--- src/rtl/sdft_sample_feeder_if.sv ---
// Sample/start/ready handshake between the feeder (master) and sdft (slave).
interface sdft_sample_feeder_if #(
  parameter int unsigned data_width = 8
);
  logic signed [data_width-1:0] sample;
  logic                         start;
  logic                         ready;

  modport master (output sample, output start, input ready);
  modport slave  (input sample, input start, output ready);
endinterface

--- src/rtl/sdft_sample_feeder.sv ---
// Buffers strobed samples in a small FIFO and feeds them one at a time to sdft.
// Optional request timeout is built when SDFT_FEEDER_TIMEOUT_EN is defined.
module sdft_sample_feeder #(
  parameter int unsigned data_width     = 8,
  parameter int unsigned fifo_depth     = 4,
  parameter int unsigned timeout_cycles = 255
) (
  input  logic                          clk,
  input  logic                          reset,
  input  logic signed [data_width-1:0]  in_sample,
  input  logic                          in_valid,
  input  logic                          clear_flags,
  sdft_sample_feeder_if.master          sdft,
  output logic [$clog2(fifo_depth):0]   level,
  output logic                          overflow,
  output logic                          timeout,
  output logic [15:0]                   sent
);

  localparam int unsigned PtrW = $clog2(fifo_depth);
  localparam int unsigned LvlW = PtrW + 1;
  localparam logic [LvlW-1:0] Full = LvlW'(fifo_depth);

  typedef enum logic [1:0] {StIdle, StReq, StBusy} state_e;

  logic [data_width-1:0] mem_q [fifo_depth];
  logic [PtrW-1:0]       wr_ptr_q, rd_ptr_q;
  logic [LvlW-1:0]       level_q;
  logic                  overflow_q;
  state_e                state_q;
  logic                  start_q;
  logic [data_width-1:0] sample_q;
  logic [15:0]           sent_q;
  logic                  pop, push, drop, tmo_hit;

  // A pop in the same cycle frees the slot a push on a full FIFO needs.
  always_comb begin
    pop  = (state_q == StIdle) && (level_q != '0) && sdft.ready;
    push = in_valid && ((level_q != Full) || pop);
    drop = in_valid && !push;
  end

  always_ff @(posedge clk) begin
    if (push) begin
      mem_q[wr_ptr_q] <= in_sample;
    end
  end

  always_ff @(posedge clk) begin
    if (!reset) begin
      wr_ptr_q   <= '0;
      rd_ptr_q   <= '0;
      level_q    <= '0;
      overflow_q <= 1'b0;
    end else begin
      if (push) wr_ptr_q <= wr_ptr_q + PtrW'(1);
      if (pop)  rd_ptr_q <= rd_ptr_q + PtrW'(1);
      level_q <= level_q + LvlW'(push) - LvlW'(pop);
      if (clear_flags)  overflow_q <= 1'b0;
      else if (drop)    overflow_q <= 1'b1;
    end
  end

  always_ff @(posedge clk) begin
    if (!reset) begin
      state_q  <= StIdle;
      start_q  <= 1'b0;
      sample_q <= '0;
      sent_q   <= '0;
    end else begin
      unique case (state_q)
        StIdle: begin
          if (pop) begin
            state_q  <= StReq;
            start_q  <= 1'b1;
            sample_q <= mem_q[rd_ptr_q];
          end
        end
        StReq: begin
          if (!sdft.ready) begin
            state_q <= StBusy;
            start_q <= 1'b0;
          end else if (tmo_hit) begin
            // Abandoned request: the sample is discarded, not re-queued.
            state_q <= StIdle;
            start_q <= 1'b0;
          end
        end
        StBusy: begin
          if (sdft.ready) begin
            state_q <= StIdle;
            sent_q  <= sent_q + 16'd1;
          end
        end
        default: state_q <= StIdle;
      endcase
    end
  end

`ifdef SDFT_FEEDER_TIMEOUT_EN
  localparam int unsigned TmrW = $clog2(timeout_cycles + 1);

  logic [TmrW-1:0] tmr_q;
  logic            timeout_q;

  assign tmo_hit = (state_q == StReq) && sdft.ready && (tmr_q == TmrW'(timeout_cycles - 1));

  always_ff @(posedge clk) begin
    if (!reset) begin
      tmr_q     <= '0;
      timeout_q <= 1'b0;
    end else begin
      if ((state_q == StReq) && sdft.ready && !tmo_hit) tmr_q <= tmr_q + TmrW'(1);
      else                                              tmr_q <= '0;
      if (clear_flags)  timeout_q <= 1'b0;
      else if (tmo_hit) timeout_q <= 1'b1;
    end
  end

  assign timeout = timeout_q;
`else
  assign tmo_hit = 1'b0;
  assign timeout = 1'b0;
`endif

  assign sdft.sample = sample_q;
  assign sdft.start  = start_q;
  assign level       = level_q;
  assign overflow    = overflow_q;
  assign sent        = sent_q;

endmodule

--- src/flat_wrapper.sv ---
// flat-port wrapper written by rule: the top's interface ports become plain ports
module sdft_sample_feeder_flat 
#(
  parameter int unsigned data_width     = 8,
  parameter int unsigned fifo_depth     = 4,
  parameter int unsigned timeout_cycles = 255
)
  (clk, reset, in_sample, in_valid, clear_flags, level, overflow, timeout, sent, sdft_sample, sdft_start, sdft_ready);
  sdft_sample_feeder_if #(.data_width(data_width)) sdft_i ();
  input  logic clk;
  input  logic reset;
  input  logic signed [data_width-1:0] in_sample;
  input  logic in_valid;
  input  logic clear_flags;
  output logic [$clog2(fifo_depth):0] level;
  output logic overflow;
  output logic timeout;
  output logic [15:0] sent;
  output wire logic [$bits(sdft_i.sample)-1:0] sdft_sample;
  output wire logic [$bits(sdft_i.start)-1:0] sdft_start;
  input wire logic [$bits(sdft_i.ready)-1:0] sdft_ready;
  assign sdft_sample = sdft_i.sample;
  assign sdft_start = sdft_i.start;
  assign sdft_i.ready = sdft_ready;
  sdft_sample_feeder #(.data_width(data_width), .fifo_depth(fifo_depth), .timeout_cycles(timeout_cycles)) u_core (.clk(clk), .reset(reset), .in_sample(in_sample), .in_valid(in_valid), .clear_flags(clear_flags), .sdft(sdft_i), .level(level), .overflow(overflow), .timeout(timeout), .sent(sent));
endmodule
--- config.mk ---
export PLATFORM = ihp-sg13g2
export DESIGN_NAME = sdft_sample_feeder_flat
export DESIGN_NICKNAME = d
export VERILOG_FILES = /design/src/rtl/sdft_sample_feeder_if.sv /design/src/rtl/sdft_sample_feeder.sv /design/src/flat_wrapper.sv
export SDC_FILE = /design/constraint.sdc
export NUM_CORES = 1
export LEC_CHECK = 0
export BUFFER_PORTS_ARGS = -buffer_cell sg13g2_buf_2
export CAP_MARGIN = 10
export CORE_UTILIZATION = 52
export DETAILED_ROUTE_END_ITERATION = 12
export PLACE_DENSITY = 0.77
export SLEW_MARGIN = 20
export SYNTH_ARGS = -nofsm -noshare
export SYNTH_HDL_FRONTEND = slang
export SYNTH_SLANG_ARGS = --single-unit
--- constraint.sdc ---
create_clock -name clk -period 1.4 [get_ports clk]
set_input_delay 0.42 -clock clk [delete_from_list [all_inputs] [get_ports clk]]
set_output_delay 0.42 -clock clk [all_outputs]
set_load 0.1 [all_outputs]
### Yosys cells after proc, flatten, opt, wreduce, memory -nomap -nowiden

Memories as Yosys holds them, arrays and structs flattened. A register that Yosys moved wholly into a read port is not among the register bits.
Cells that the tools add are included.

* add/subtract/negate cells: 5
* $mul: 0
* div/mod/pow operators: 0
* $lt $le $gt $ge: 0
* eq/ne operators: 6
* shift-type cells: 0
* muxes and demuxes: 9
* bitwise operators: 1
* reductions and logical operators: 15

Operators with widths (count)
* $add A16 B1 Y16 const B: 1
* $mux W2: 3
* $pmux W2 S3: 1
* $reduce_and A3 Y1: 2
* $add A2 B1 Y2 const B: 2
* $logic_and A1 B1 Y1: 4
* $mux W1: 4
* $ne A2 B2 Y1 const B: 2
* $reduce_and A2 Y1: 2
* $add A3 B1 Y3: 1
* $ne A3 B3 Y1 const B: 1
* $reduce_bool A3 Y1: 1
* $sub A3 B1 Y3: 1
* $eq A2 B1 Y1 const B: 1
* $eq A2 B2 Y1 const B: 1
* $logic_not A1 Y1: 2
* $logic_not A2 Y1: 1
* $ne A2 B1 Y1 const B: 1
* $pmux W1 S2: 1
* $reduce_bool A2 Y1: 1
* $reduce_or A2 Y1: 1
* $logic_or A1 B1 Y1: 1
* $not A1 Y1: 1

* register bits: 27
* latch bits: 0
* memory bits (writable): 32
* memory bits (read-only): 0
* input bits: 13
* output and inout port bits: 30
* word-level logic and storage cells: 44
* memories: 1

Memories
* u_core.mem_q: depth 4, width 8, rd ports 1, clocked after memory_dff 1, wr ports 1, line sdft_sample_feeder.sv:26 `logic [data_width-1:0] mem_q [fifo_depth];`

### Longest topological paths before layout

Gate-level depths: netlist of run 1.

* depth in word-level cells: 7
* mapped depth: 8
* mapped depth without buffers: 5

### Least setup slack after synthesis of run 1

No wires, ideal clock.

* path kind: reg2reg
* start: register u_core.level_q[2], in the netlist u_core.level[2]
* end: memory u_core.mem_q[0][0]
* setup time: 0.122 ns
* arrival: 1.362 ns
* data required time: 1.278 ns
* slack: -0.084 ns
* cell stages (with the launch flop): 8
* path buffers: 2
* period minus slack after synthesis: 1.484 ns
* cells stage by stage: dfrbpq_1 -> nor2b_1 -> nand2_1 -> o21ai_1 -> buf_4 -> nand3b_1 -> buf_2 -> mux2_1

* cells in the longest elaborated chain, start to end: 7
* elaborated cells on any way between the ends: 8
* classes of those cells: eq/ne: 1; mux: 2; reduce/logical: 5

Ends and longest elaborated chain
* start: declaration: line sdft_sample_feeder.sv:28 `logic [LvlW-1:0] level_q;`
* start signal: assignment: line sdft_sample_feeder.sv:58 `level_q <= level_q + LvlW'(push) - LvlW'(pop);`
* $reduce_bool A3 Y1: line sdft_sample_feeder.sv:38 `pop = (state_q == StIdle) && (level_q != '0) && sdft.ready;`
* $logic_and A1 B1 Y1 (2 in a row): line sdft_sample_feeder.sv:38
* $logic_or A1 B1 Y1 (*): line sdft_sample_feeder.sv:39 `push = in_valid && ((level_q != Full) || pop);`
* $logic_and A1 B1 Y1 (*): line sdft_sample_feeder.sv:39
* $mux W1 (*): line sdft_sample_feeder.sv:44 `if (push) begin`
* $mux W1 (not written as such) (*): line sdft_sample_feeder.sv:45 `mem_q[wr_ptr_q] <= in_sample;`
* end: declaration: line sdft_sample_feeder.sv:26

Mark *: on every way between the ends. The rest lies on a longest branch, timed or not.

### Worst setup path after layout of run 1

* start: register u_core.sent_q[5], in the netlist u_core.sent[5]
* end: output port sent[5]

RTL lines
* start: declaration: line sdft_sample_feeder.sv:33 `logic [15:0] sent_q;`
* start signal: assignment: line sdft_sample_feeder.sv:92 `sent_q <= sent_q + 16'd1;`
* end: declaration: line flat_wrapper.sv:18 `output logic [15:0] sent;`

No word-level cell between the ends.

==> summary.txt, run 1 <==
Outcome
  – Status: finished with violations
  – Failing checks: max-fanout violations

STA
  – Pins over their slew limit: 0
  – Final setup skew: approximately 6 ps
  – Max-fanout violation count: 1
  – Worst Tran Pin Value: roughly 290 ps
  – Max Clock Freq: between 0.7 and 0.8 GHz
  – Final hold viol count: 0
  – Endpoints failing setup: 0
  – RSZ-0062 raised after global routing: false
  – Minimum clock period: between 1000 and 1500 ps
  – Max_slew headroom: just under 90%
  – Crit share post-route: 91.63%

Yosys
  – Seq/Total Area, Yosys: a little under three fifths
  – Simple-gate share of the synthesized area: between 10% and 20%
  – Post-Syn Area: between 5000 and 6000 um2
  – Synth Instances: between 200 and 300
  – Top FF cell, synth: dfrbpq_1
  – Unique masters post-synth: 30
  – Largest area contributor in the netlist: dfrbpq_1
  – Avg Inst Size Synth: 21.21 um2
  – Post-synthesis mux area share: roughly 16%
  – Post-synthesis register bit count: 67
  – Xor/xnor cell area share of the yosys netlist: slightly below 5%
  – Largest family of logic cells by synthesized area: multiplexers
  – Synth top area share: a little under three fifths
  – Compound-gate portion of the synthesized area: about 3.7%
  – Yosys warns: 1
  – Cells taking the most area after synthesis: dfrbpq_1, mux2_1, mux4_1

CTS
  – CTS tree: built
  – Clock latency on the worst-skew pair: approximately 330 ps
  – CTS Buf Count: 17
  – Number of hold buffers added after CTS: 0
  – Clk sinks: 67
  – Setup bufs post-CTS: 0
  – Clock Tree Buf Depth: 2
  – Root Driver: buf_4
  – Clock transition at the registers of the reported paths: ~30 ps
  – # resized after CTS: 0
  – H-tree depth: 4

Worst setup path
  – Worst setup path class: flip-flop to output port
  – Sum of buffers and inverters on the critical path: 1
  – Worst setup path end: sent[5]
  – CP max-delay cell: dfrbpq_1
  – Critical Path Source: u_core.sent[5]$_SDFFE_PN0P_
  – CP Capture Type: output port
  – Worst r2r dst: u_core.mem_q[0][0]$_DFFE_PP_
  – WP data required: 980 ps
  – Max incr delay on CP: 270 ps
  – CP cell instances: buf_2
  – R2R Setup Slk: about 150 ps
  – Worst reg-to-reg path cell count: 6
  – Crit path max-delay family: flip-flops
  – Critical Path Stages: 1
  – Arrival @ worst endpoint: between 800 and 900 ps
  – Worst Path Max Fanout: 8
  – Type of origin of the critical path: flip-flop
  – Critical R2R Launch: u_core.level[2]$_SDFF_PN0_

Detailed routing
  – Metal3 WL post-DR: between 3 and 4 mm
  – Final wirelength: between 8 and 9 mm
  – Antenna-violating nets left: 0
  – Drt pass-1 iters: 4
  – Metal2 Routed Length: about 5.1 mm
  – Vias: ~2100
  – Avg Vias per Cell: between 5 and 6
  – DRC: 0
  – Number of DRC markers in iteration 0: 136
  – WL Metal4: a little under 60 um
  – Avg WL per Cell: 21.49 um

Final layout
  – Area Overhead vs Synth: 25.48%
  – Post-Layout Cell Count: between 400 and 500
  – Commonest non-fill, non-tap cells in the layout: tiehi, dfrbpq_1, buf_2, mux2_1, nor2_1
  – # fillers: slightly below 500
  – Final nets: around 420
  – Share of cells above drive strength 1: 17.51%
  – Ant diodes: 0
  – Final Core Density: 67.33%
  – Sequential cell area: 3288 um2
  – Commonest non-fill, non-tap cell in the layout: tiehi
  – Area occupied by multi-input gates: between 2000 and 2500 um2

Job
  – Max-cap violations: 0

Global route
  – GRT Util Overall: between 6 and 7%
  – Pin count of the biggest net entering global routing: 17
  – Initial antenna violation count: 0
  – First-pass GRT wire length: 14.70 mm
  – Vias in the first global route: around 2300
  – Overflow after GRT: 0

Die
  – Initial Utilization: roughly 54%
  – Tap Count: 0
  – Die area: 19530 um2
  – Rows: 27
  – Core area: between 10000 and 15000 um2
  – Die Y: 139.7 um
  – I/O pin cnt: between 40 and 50
  – Die Wd: around 140 um

Pwr
  – Cell Pwr Density: 709.7 nW/um2
  – Leak: around 260 nW
  – VDD IR max: around 4400 uV

Placement
  – Hpwl dp: 6.668 mm
  – Port Buf Inserts: slightly above 40
  – Placed insts: roughly 390
  – Final GP Congestion: around 0.46

Hold path
  – Hold Path Class: primary input to flip-flop
## how the worst min path moves through the flow
| stage | from | cells past startpoint | end | slack [ps] |
|---|---|---|---|---|
| floorplan | u_core.wr_ptr_q[1]$_SDFFE_PN0P_ | 2 | u_core.wr_ptr_q[1]$_SDFFE_PN0P_ | 300 |
| global placement | u_core.overflow$_SDFFE_PP0P_ | 2 | u_core.overflow$_SDFFE_PP0P_ | 280 |
| detailed placement | u_core.overflow$_SDFFE_PP0P_ | 2 | u_core.overflow$_SDFFE_PP0P_ | 280 |
| CTS | clear_flags | 2 | u_core.overflow$_SDFFE_PP0P_ | 200 |
| global route | clear_flags | 2 | u_core.overflow$_SDFFE_PP0P_ | 190 |
| finish | clear_flags | 2 | u_core.overflow$_SDFFE_PP0P_ | 210 |
## where the power goes
| part | switching, W | internal (W) |
|---|---|---|
| combinational | 0.000237 | 0.000276 |
| clock | 0.000541 | 0.000903 |
| sequential | 0.000122 | 0.00300 |
## stage by stage
| step | hold WS, ps | setup WS [ps] | total power [W] | cell area (um2) | setup TNS [ps] |
|---|---|---|---|---|---|
| finish | 212.6 | 117.2 | 0.005080 | 7158 | 0 |
| global route | 188.0 | 48.65 | 0.005275 | 7158 | 0 |
| CTS | 201.2 | 96.89 | 0.005113 | 7158 | 0 |
| detailed placement | 284.8 | -27.40 | 0.003651 | 6681 | -224.6 |
| global placement | 277.2 | 10.34 | 0.003628 | 6681 | 0 |
| floorplan | 296.5 | -14.43 | 0.003507 | 6189 | -230.2 |
## routing by layer
metal | vias to the layer above | global-route usage [%] | share of wire, %
Metal5 | - | 0 | 0
Metal3 | 16 | 10.39 | 42
Metal2 | 930 | 17.53 | 57
Metal4 | 0 | 0 | 0.65
Metal1 | 1198 | - | -
## cell families (layout without fill, tap and decap cells)
group                  Yosys count  in the layout
multiplexers                    42             42
AND/OR/NAND/NOR                 93             93
flip-flops                      67             67
buffers and inverters           24            106
XOR/XNOR                        19             19
AO/OA/AOI/OAI                   22             22
other                            2             68
## final cells by class
cell class / count / share of cell area, %
tie: 68 / 6.895
clock inverter: 13 / 0.9886
inverter: 10 / 0.7605
clock buffer: 19 / 5.678
multi-input combinational: 176 / 30.98
sequential: 67 / 45.93
timing repair buffer: 64 / 8.771
## registers in the layout, summed over array words and instances (netlist names)
signal              flops
u_core.sdft.start       1
u_core.rd_ptr_q         2
u_core.sent            16
u_core.wr_ptr_q         2
u_core.mem_q           32
u_core.state_q          2
u_core.sdft.sample      8
u_core.overflow         1
u_core.level            3
## cells in the mapped netlist, types with 8 or more instances
cell / number
dfrbpq_1: 67
mux2_1: 34
nor2_1: 28
nand2_1: 19
a21oi_1: 16
xnor2_1: 13
nand2b_1: 11
inv_1: 10
buf_1: 9
mux4_1: 8
Note: power is estimated with default switching activity, not from simulation.
==> run 2, diff against run 1 <==
Settings changed: CTS_CLUSTER_SIZE set to 7, MAX_ROUTING_LAYER set to Metal4.
==> summary.txt, run 2 (same netlist as run 1, synthesis figures left out) <==
CTS
  – Clock transition at the registers of the reported paths: 30 ps (about the same)
  – H-tree depth: 4 (unchanged)
  – CTS tree: built (unchanged)
  – Clk sinks: 67 (unchanged)
  – Root Driver: buf_4 (unchanged)
  – Number of hold buffers added after CTS: 0 (unchanged)
  – Clock latency on the worst-skew pair: 330 ps (about the same)
  – CTS Buf Count: 17 (unchanged)
  – Clock Tree Buf Depth: 2 (unchanged)
  – # resized after CTS: 0 (unchanged)
  – Setup bufs post-CTS: 0 (unchanged)

Placement
  – Final GP Congestion: 0.5708 (was 0.4643)
  – Dpl cell area: 6681 um2 (unchanged)
  – Port Buf Inserts: 41 (unchanged)
  – Place WS: -27.40 ps (unchanged)
  – Hpwl dp: 6.668 mm (unchanged)

Final layout
  – Register bank with the most flops: u_core.mem_q (unchanged)
  – Area Overhead vs Synth: 25.48% (unchanged)
  – Commonest non-fill, non-tap cell in the layout: tiehi (unchanged)
  – Non-Filler Cell Area, Final: 7158 um2 (unchanged)
  – Largest register FFs: 32 (unchanged)
  – Share of cells above drive strength 1: 17.51% (unchanged)
  – Commonest non-fill, non-tap cells in the layout: tiehi, dfrbpq_1, buf_2, mux2_1, nor2_1 (unchanged)
  – Ant diodes: 0 (unchanged)
  – Final nets: 417 (unchanged)

STA
  – Max Clock Freq: 0.7782 GHz (was 0.7795 GHz)
  – Fin worst setup slack: 114.9 ps (was 117.2 ps)
  – RSZ-0062 raised after global routing: false (unchanged)
  – Endpoints failing setup: 0 (unchanged)
  – Final setup skew: 3.920 ps (was 6.119 ps)
  – Max_slew headroom: 88.54% (about the same)
  – Minimum clock period: 1285 ps (was 1283 ps)
  – Worst Tran Pin Value: 287.3 ps (about the same)
  – Max-fanout violation count: 1 (unchanged)
  – Crit share post-route: 91.79% (was 91.63%)
  – Final hold viol count: 0 (unchanged)
  – Setup TNS: 0 ps (unchanged)
  – Pins over their slew limit: 0 (unchanged)

Detailed routing
  – Drt pass-1 iters: 4 (unchanged)
  – DRC: 0 (unchanged)
  – Avg Vias per Cell: 5.156 (was 5.141)
  – Avg WL per Cell: 21.47 um (was 21.49 um)
  – Number of DRC markers in iteration 0: 143 (was 136)
  – Antenna-violating nets left: 0 (unchanged)
  – Vias: 2150 (was 2144)
  – Final wirelength: 8.955 mm (was 8.963 mm)

Die
  – Initial Utilization: 53.66% (unchanged)
  – Die Wd: 139.7 um (unchanged)
  – Die area: 19530 um2 (unchanged)
  – Die Y: 139.7 um (unchanged)
  – Core area: 10630 um2 (unchanged)
  – Rows: 27 (unchanged)
  – Tap Count: 0 (unchanged)
  – I/O pin cnt: 43 (unchanged)

Worst setup path
  – Worst Path Max Fanout: 8 (unchanged)
  – Max incr delay on CP: 270 ps (about the same)
  – Crit path max-delay family: flip-flops (unchanged)
  – Critical Path Source: u_core.sent[5]$_SDFFE_PN0P_ (unchanged)
  – CP max-delay cell: dfrbpq_1 (unchanged)
  – Arrival @ worst endpoint: 870 ps (was 860 ps)
  – CP cell instances: buf_2 (unchanged)
  – Worst setup path class: flip-flop to output port (unchanged)
  – Sum of buffers and inverters on the critical path: 1 (unchanged)
  – WP data required: 980 ps (about the same)
  – Type of origin of the critical path: flip-flop (unchanged)
  – Critical R2R Launch: u_core.level[2]$_SDFF_PN0_ (unchanged)
  – CP Capture Type: output port (unchanged)

Outcome
  – Status: finished with violations (unchanged)
  – Failing checks: max-fanout violations (unchanged)

Global route
  – First-pass GRT wire length: 14.72 mm (was 14.70 mm)
  – Initial antenna violation count: 0 (unchanged)
  – Overflow after GRT: 0 (unchanged)
  – GRT Util Overall: 9.422% (was 6.763%)
  – Vias in the first global route: 2342 (was 2330)
  – Pin count of the biggest net entering global routing: 17 (unchanged)

Hold path
  – Hold Path Origin: clear_flags (unchanged)
  – Hold Path Class: primary input to flip-flop (unchanged)

Pwr
  – Design Power: 0.005078 W (was 0.005080 W)
  – Cell Pwr Density: 709.4 nW/um2 (was 709.7 nW/um2)
  – VDD IR max: 4404 uV (was 4425 uV)
  – Leak: 260.2 nW (unchanged)

Job
  – Max-cap violations: 0 (unchanged)
run 2: metal layers:
metal   track usage (%)  routed length [um]  share of wire [%]
Metal2            17.58                5174                 58
Metal3            10.38                3737                 42
Metal5                -                   0                  0
Metal4                0                  43               0.48
run 2: cell type report:
class | count | area [um2]
Timing Repair Buffer | 64 | 627.8
Clock buffer | 19 | 406.4
Multi-Input combinational cell | 176 | 2217
Fill cell | 497 | 3473
Clock inverter | 13 | 70.76
Sequential cell | 67 | 3288
Inverter | 10 | 54.43
Tie cell | 68 | 493.5
run 2: final timing paths:
path | to | slack, ps | depth (start not counted)
max | sent[5] | 110 | 1
min | u_core.overflow$_SDFFE_PP0P_ | 210 | 2
max reg2reg | u_core.mem_q[0][0]$_DFFE_PP_ | 150 | 6
min reg2reg | u_core.overflow$_SDFFE_PP0P_ | 290 | 2
run 2: stage by stage:
step	hold slack (ps)	cells	utilization (%)
after detailed placement	284.8	385	62.84
after CTS	201.2	417	67.33
after global routing	188.1	417	67.33
after global placement	277.2	385	62.84
after floorplan	296.5	335	-
final	211.0	417	67.33
run 2: report_power, final:
| part | switching, W | internal [W] |
|---|---|---|
| Combinational | 0.000236 | 0.000276 |
| Sequential | 0.000122 | 0.00300 |
| Clock | 0.000539 | 0.000903 |
==> run 3, diff against run 2 <==
Settings changed: BUFFER_PORTS_ARGS -buffer_cell sg13g2_buf_2 to unset, CORE_ASPECT_RATIO set to 2, CORE_UTILIZATION 52 to 55, DONT_BUFFER_PORTS set to 1, PLACE_DENSITY 0.77 to 0.76.
==> summary.txt, run 3 (same netlist as run 1, synthesis figures left out) <==
Outcome
  – Status: finished with violations (unchanged)
  – Failing checks: max-fanout violations (unchanged)

Worst setup path
  – Worst Path Max Fanout: 3 (was 8)
  – Type of origin of the critical path: flip-flop (unchanged)
  – Arrival @ worst endpoint: 870 ps (about the same)
  – CP max-delay cell: buf_1 (was dfrbpq_1)
  – Worst setup path class: flip-flop to output port (unchanged)
  – Max incr delay on CP: 390 ps (was 270 ps)
  – CP Capture Type: output port (unchanged)
  – Crit path max-delay family: buffers and inverters (was flip-flops)
  – Sum of buffers and inverters on the critical path: 1 (unchanged)
  – CP cell instances: buf_1 (was buf_2)
  – WP data required: 980 ps (about the same)

STA
  – Hold slack: 184.7 ps (was 211.0 ps)
  – Pins over their slew limit: 0 (unchanged)
  – Max_slew headroom: 80.61% (was 88.54%)
  – Max Clock Freq: 0.7777 GHz (was 0.7782 GHz)
  – Final hold viol count: 0 (unchanged)
  – Final setup skew: 5.583 ps (was 3.920 ps)
  – Worst Tran Pin Value: 486.2 ps (was 287.3 ps)
  – Endpoints failing setup: 0 (unchanged)
  – Minimum clock period: 1286 ps (was 1285 ps)
  – Max-fanout violation count: 1 (unchanged)
  – Crit share post-route: 91.84% (was 91.79%)
  – RSZ-0062 raised after global routing: false (unchanged)
  – Setup TNS: 0 ps (unchanged)

Final layout
  – Largest register FFs: 32 (unchanged)
  – Area occupied by multi-input gates: 2217 um2 (unchanged)
  – # fillers: 452 (was 497)
  – Final Core Density: 72.63% (was 67.33%)
  – Ant diodes: 0 (unchanged)
  – Share of cells above drive strength 1: 10.20% (was 17.51%)
  – Sequential cell area: 3288 um2 (unchanged)
  – Final nets: 394 (was 417)
  – Commonest non-fill, non-tap cells in the layout: tiehi, dfrbpq_1, mux2_1, nor2_1, buf_1 (was tiehi, dfrbpq_1, buf_2, mux2_1, nor2_1)
  – Commonest non-fill, non-tap cell in the layout: tiehi (unchanged)
  – Area Overhead vs Synth: 27.35% (was 25.48%)
  – Post-Layout Cell Count: 392 (was 417)
  – Register bank with the most flops: u_core.mem_q (unchanged)

Die
  – Tap Count: 0 (unchanged)
  – Die area: 19160 um2 (was 19530 um2)
  – I/O pin cnt: 43 (unchanged)
  – Core area: 10000 um2 (was 10630 um2)
  – Rows: 37 (was 27)
  – Die Y: 179.0 um (was 139.7 um)
  – Die Wd: 107.0 um (was 139.7 um)
  – Initial Utilization: 57.03% (was 53.66%)

CTS
  – # resized after CTS: 0 (unchanged)
  – Clock Tree Buf Depth: 2 (unchanged)
  – Clock latency on the worst-skew pair: 290 ps (was 330 ps)
  – Clock transition at the registers of the reported paths: 30 ps (about the same)
  – CTS tree: built (unchanged)
  – Root Driver: buf_8 (was buf_4)
  – CTS Buf Count: 17 (unchanged)
  – H-tree depth: 4 (unchanged)
  – Number of hold buffers added after CTS: 0 (unchanged)
  – Clk sinks: 67 (unchanged)

Global route
  – Vias in the first global route: 2222 (was 2342)
  – First-pass GRT wire length: 14.82 mm (was 14.72 mm)
  – Overflow after GRT: 0 (unchanged)
  – GRT Util Overall: 10.33% (was 9.422%)
  – Pin count of the biggest net entering global routing: 17 (unchanged)
  – Initial antenna violation count: 0 (unchanged)

Detailed routing
  – DRC: 0 (unchanged)
  – Final wirelength: 9.424 mm (was 8.955 mm)
  – Vias: 2164 (was 2150)
  – Number of DRC markers in iteration 0: 102 (was 143)
  – Drt pass-1 iters: 4 (unchanged)
  – Avg WL per Cell: 24.04 um (was 21.47 um)
  – Avg Vias per Cell: 5.520 (was 5.156)
  – Antenna-violating nets left: 0 (unchanged)

Placement
  – Final GP Congestion: 0.5633 (was 0.5708)
  – Port Buf Inserts: 0 (was 41)
  – Hpwl dp: 7.118 mm (was 6.668 mm)
  – Placed insts: 360 (was 385)

Hold path
  – Hold Path Class: primary input to flip-flop (unchanged)

Pwr
  – Cell Pwr Density: 826.5 nW/um2 (was 709.4 nW/um2)
  – Leak: 219.0 nW (was 260.2 nW)
  – Design Power: 0.006004 W (was 0.005078 W)
  – VDD IR max: 5608 uV (was 4404 uV)

Job
  – Max-cap violations: 0 (unchanged)
[run 3: cell types whose count changed in the layout (fill, tap and decap cells not counted)]
cell,previous run,this run
buf_8,21,5
buf_16,0,16
buf_2,45,12
buf_1,16,24
[run 3: power breakdown]
part	internal, W	switching (W)
clock	0.00173	0.000681
combinational	0.000257	0.000163
sequential	0.00300	0.000166
total	0.00499	0.00101
[run 3: routing by layer]
metal	GRT usage, %	wire (um)	vias up
Metal1	-	-	1154
Metal3	9.796	3418	32
Metal4	0	145	0
Metal5	-	0	-
Metal2	21.34	5859	978
[run 3: per-stage QoR]
stage,instance area (um2),worst slack [ps]
after floorplan,6189,-14.43
after global placement,6428,39.49
after global routing,7265,55.75
after CTS,7249,82.89
final,7265,114.2
after detailed placement,6428,18.56
[run 3: cell type report]
class                   count  share of cell area, %
multi-input cells         176                  30.52
clock buffers              17                  10.31
clock inverters            13                 0.9740
inverters                  10                 0.7493
tie cells                  68                  6.793
repair buffers             41                  5.395
flip-flops and latches     67                  45.25
[run 3: timing repair]
item | CTS | global route
setup buffers | 0 | 2
endpoints found under the hold margin | 0 | 0
endpoints found under the setup margin | 0 | 3
[run 3: path summary, 6_finish.rpt]
| kind | cells past startpoint | from | slack (ps) | to |
|---|---|---|---|---|
| worst min register to register | 1 | u_core.mem_q[0][7]$_DFFE_PP_ | 320 | u_core.mem_q[0][7]$_DFFE_PP_ |
| worst min-delay path | 1 | clear_flags | 180 | u_core.overflow$_SDFFE_PP0P_ |
| worst max-delay path | 1 | u_core.level[1]$_SDFF_PN0_ | 110 | level[1] |
| worst max register to register | 7 | u_core.level[0]$_SDFF_PN0_ | 170 | u_core.sdft.sample[1]$_SDFFE_PN0P_ |
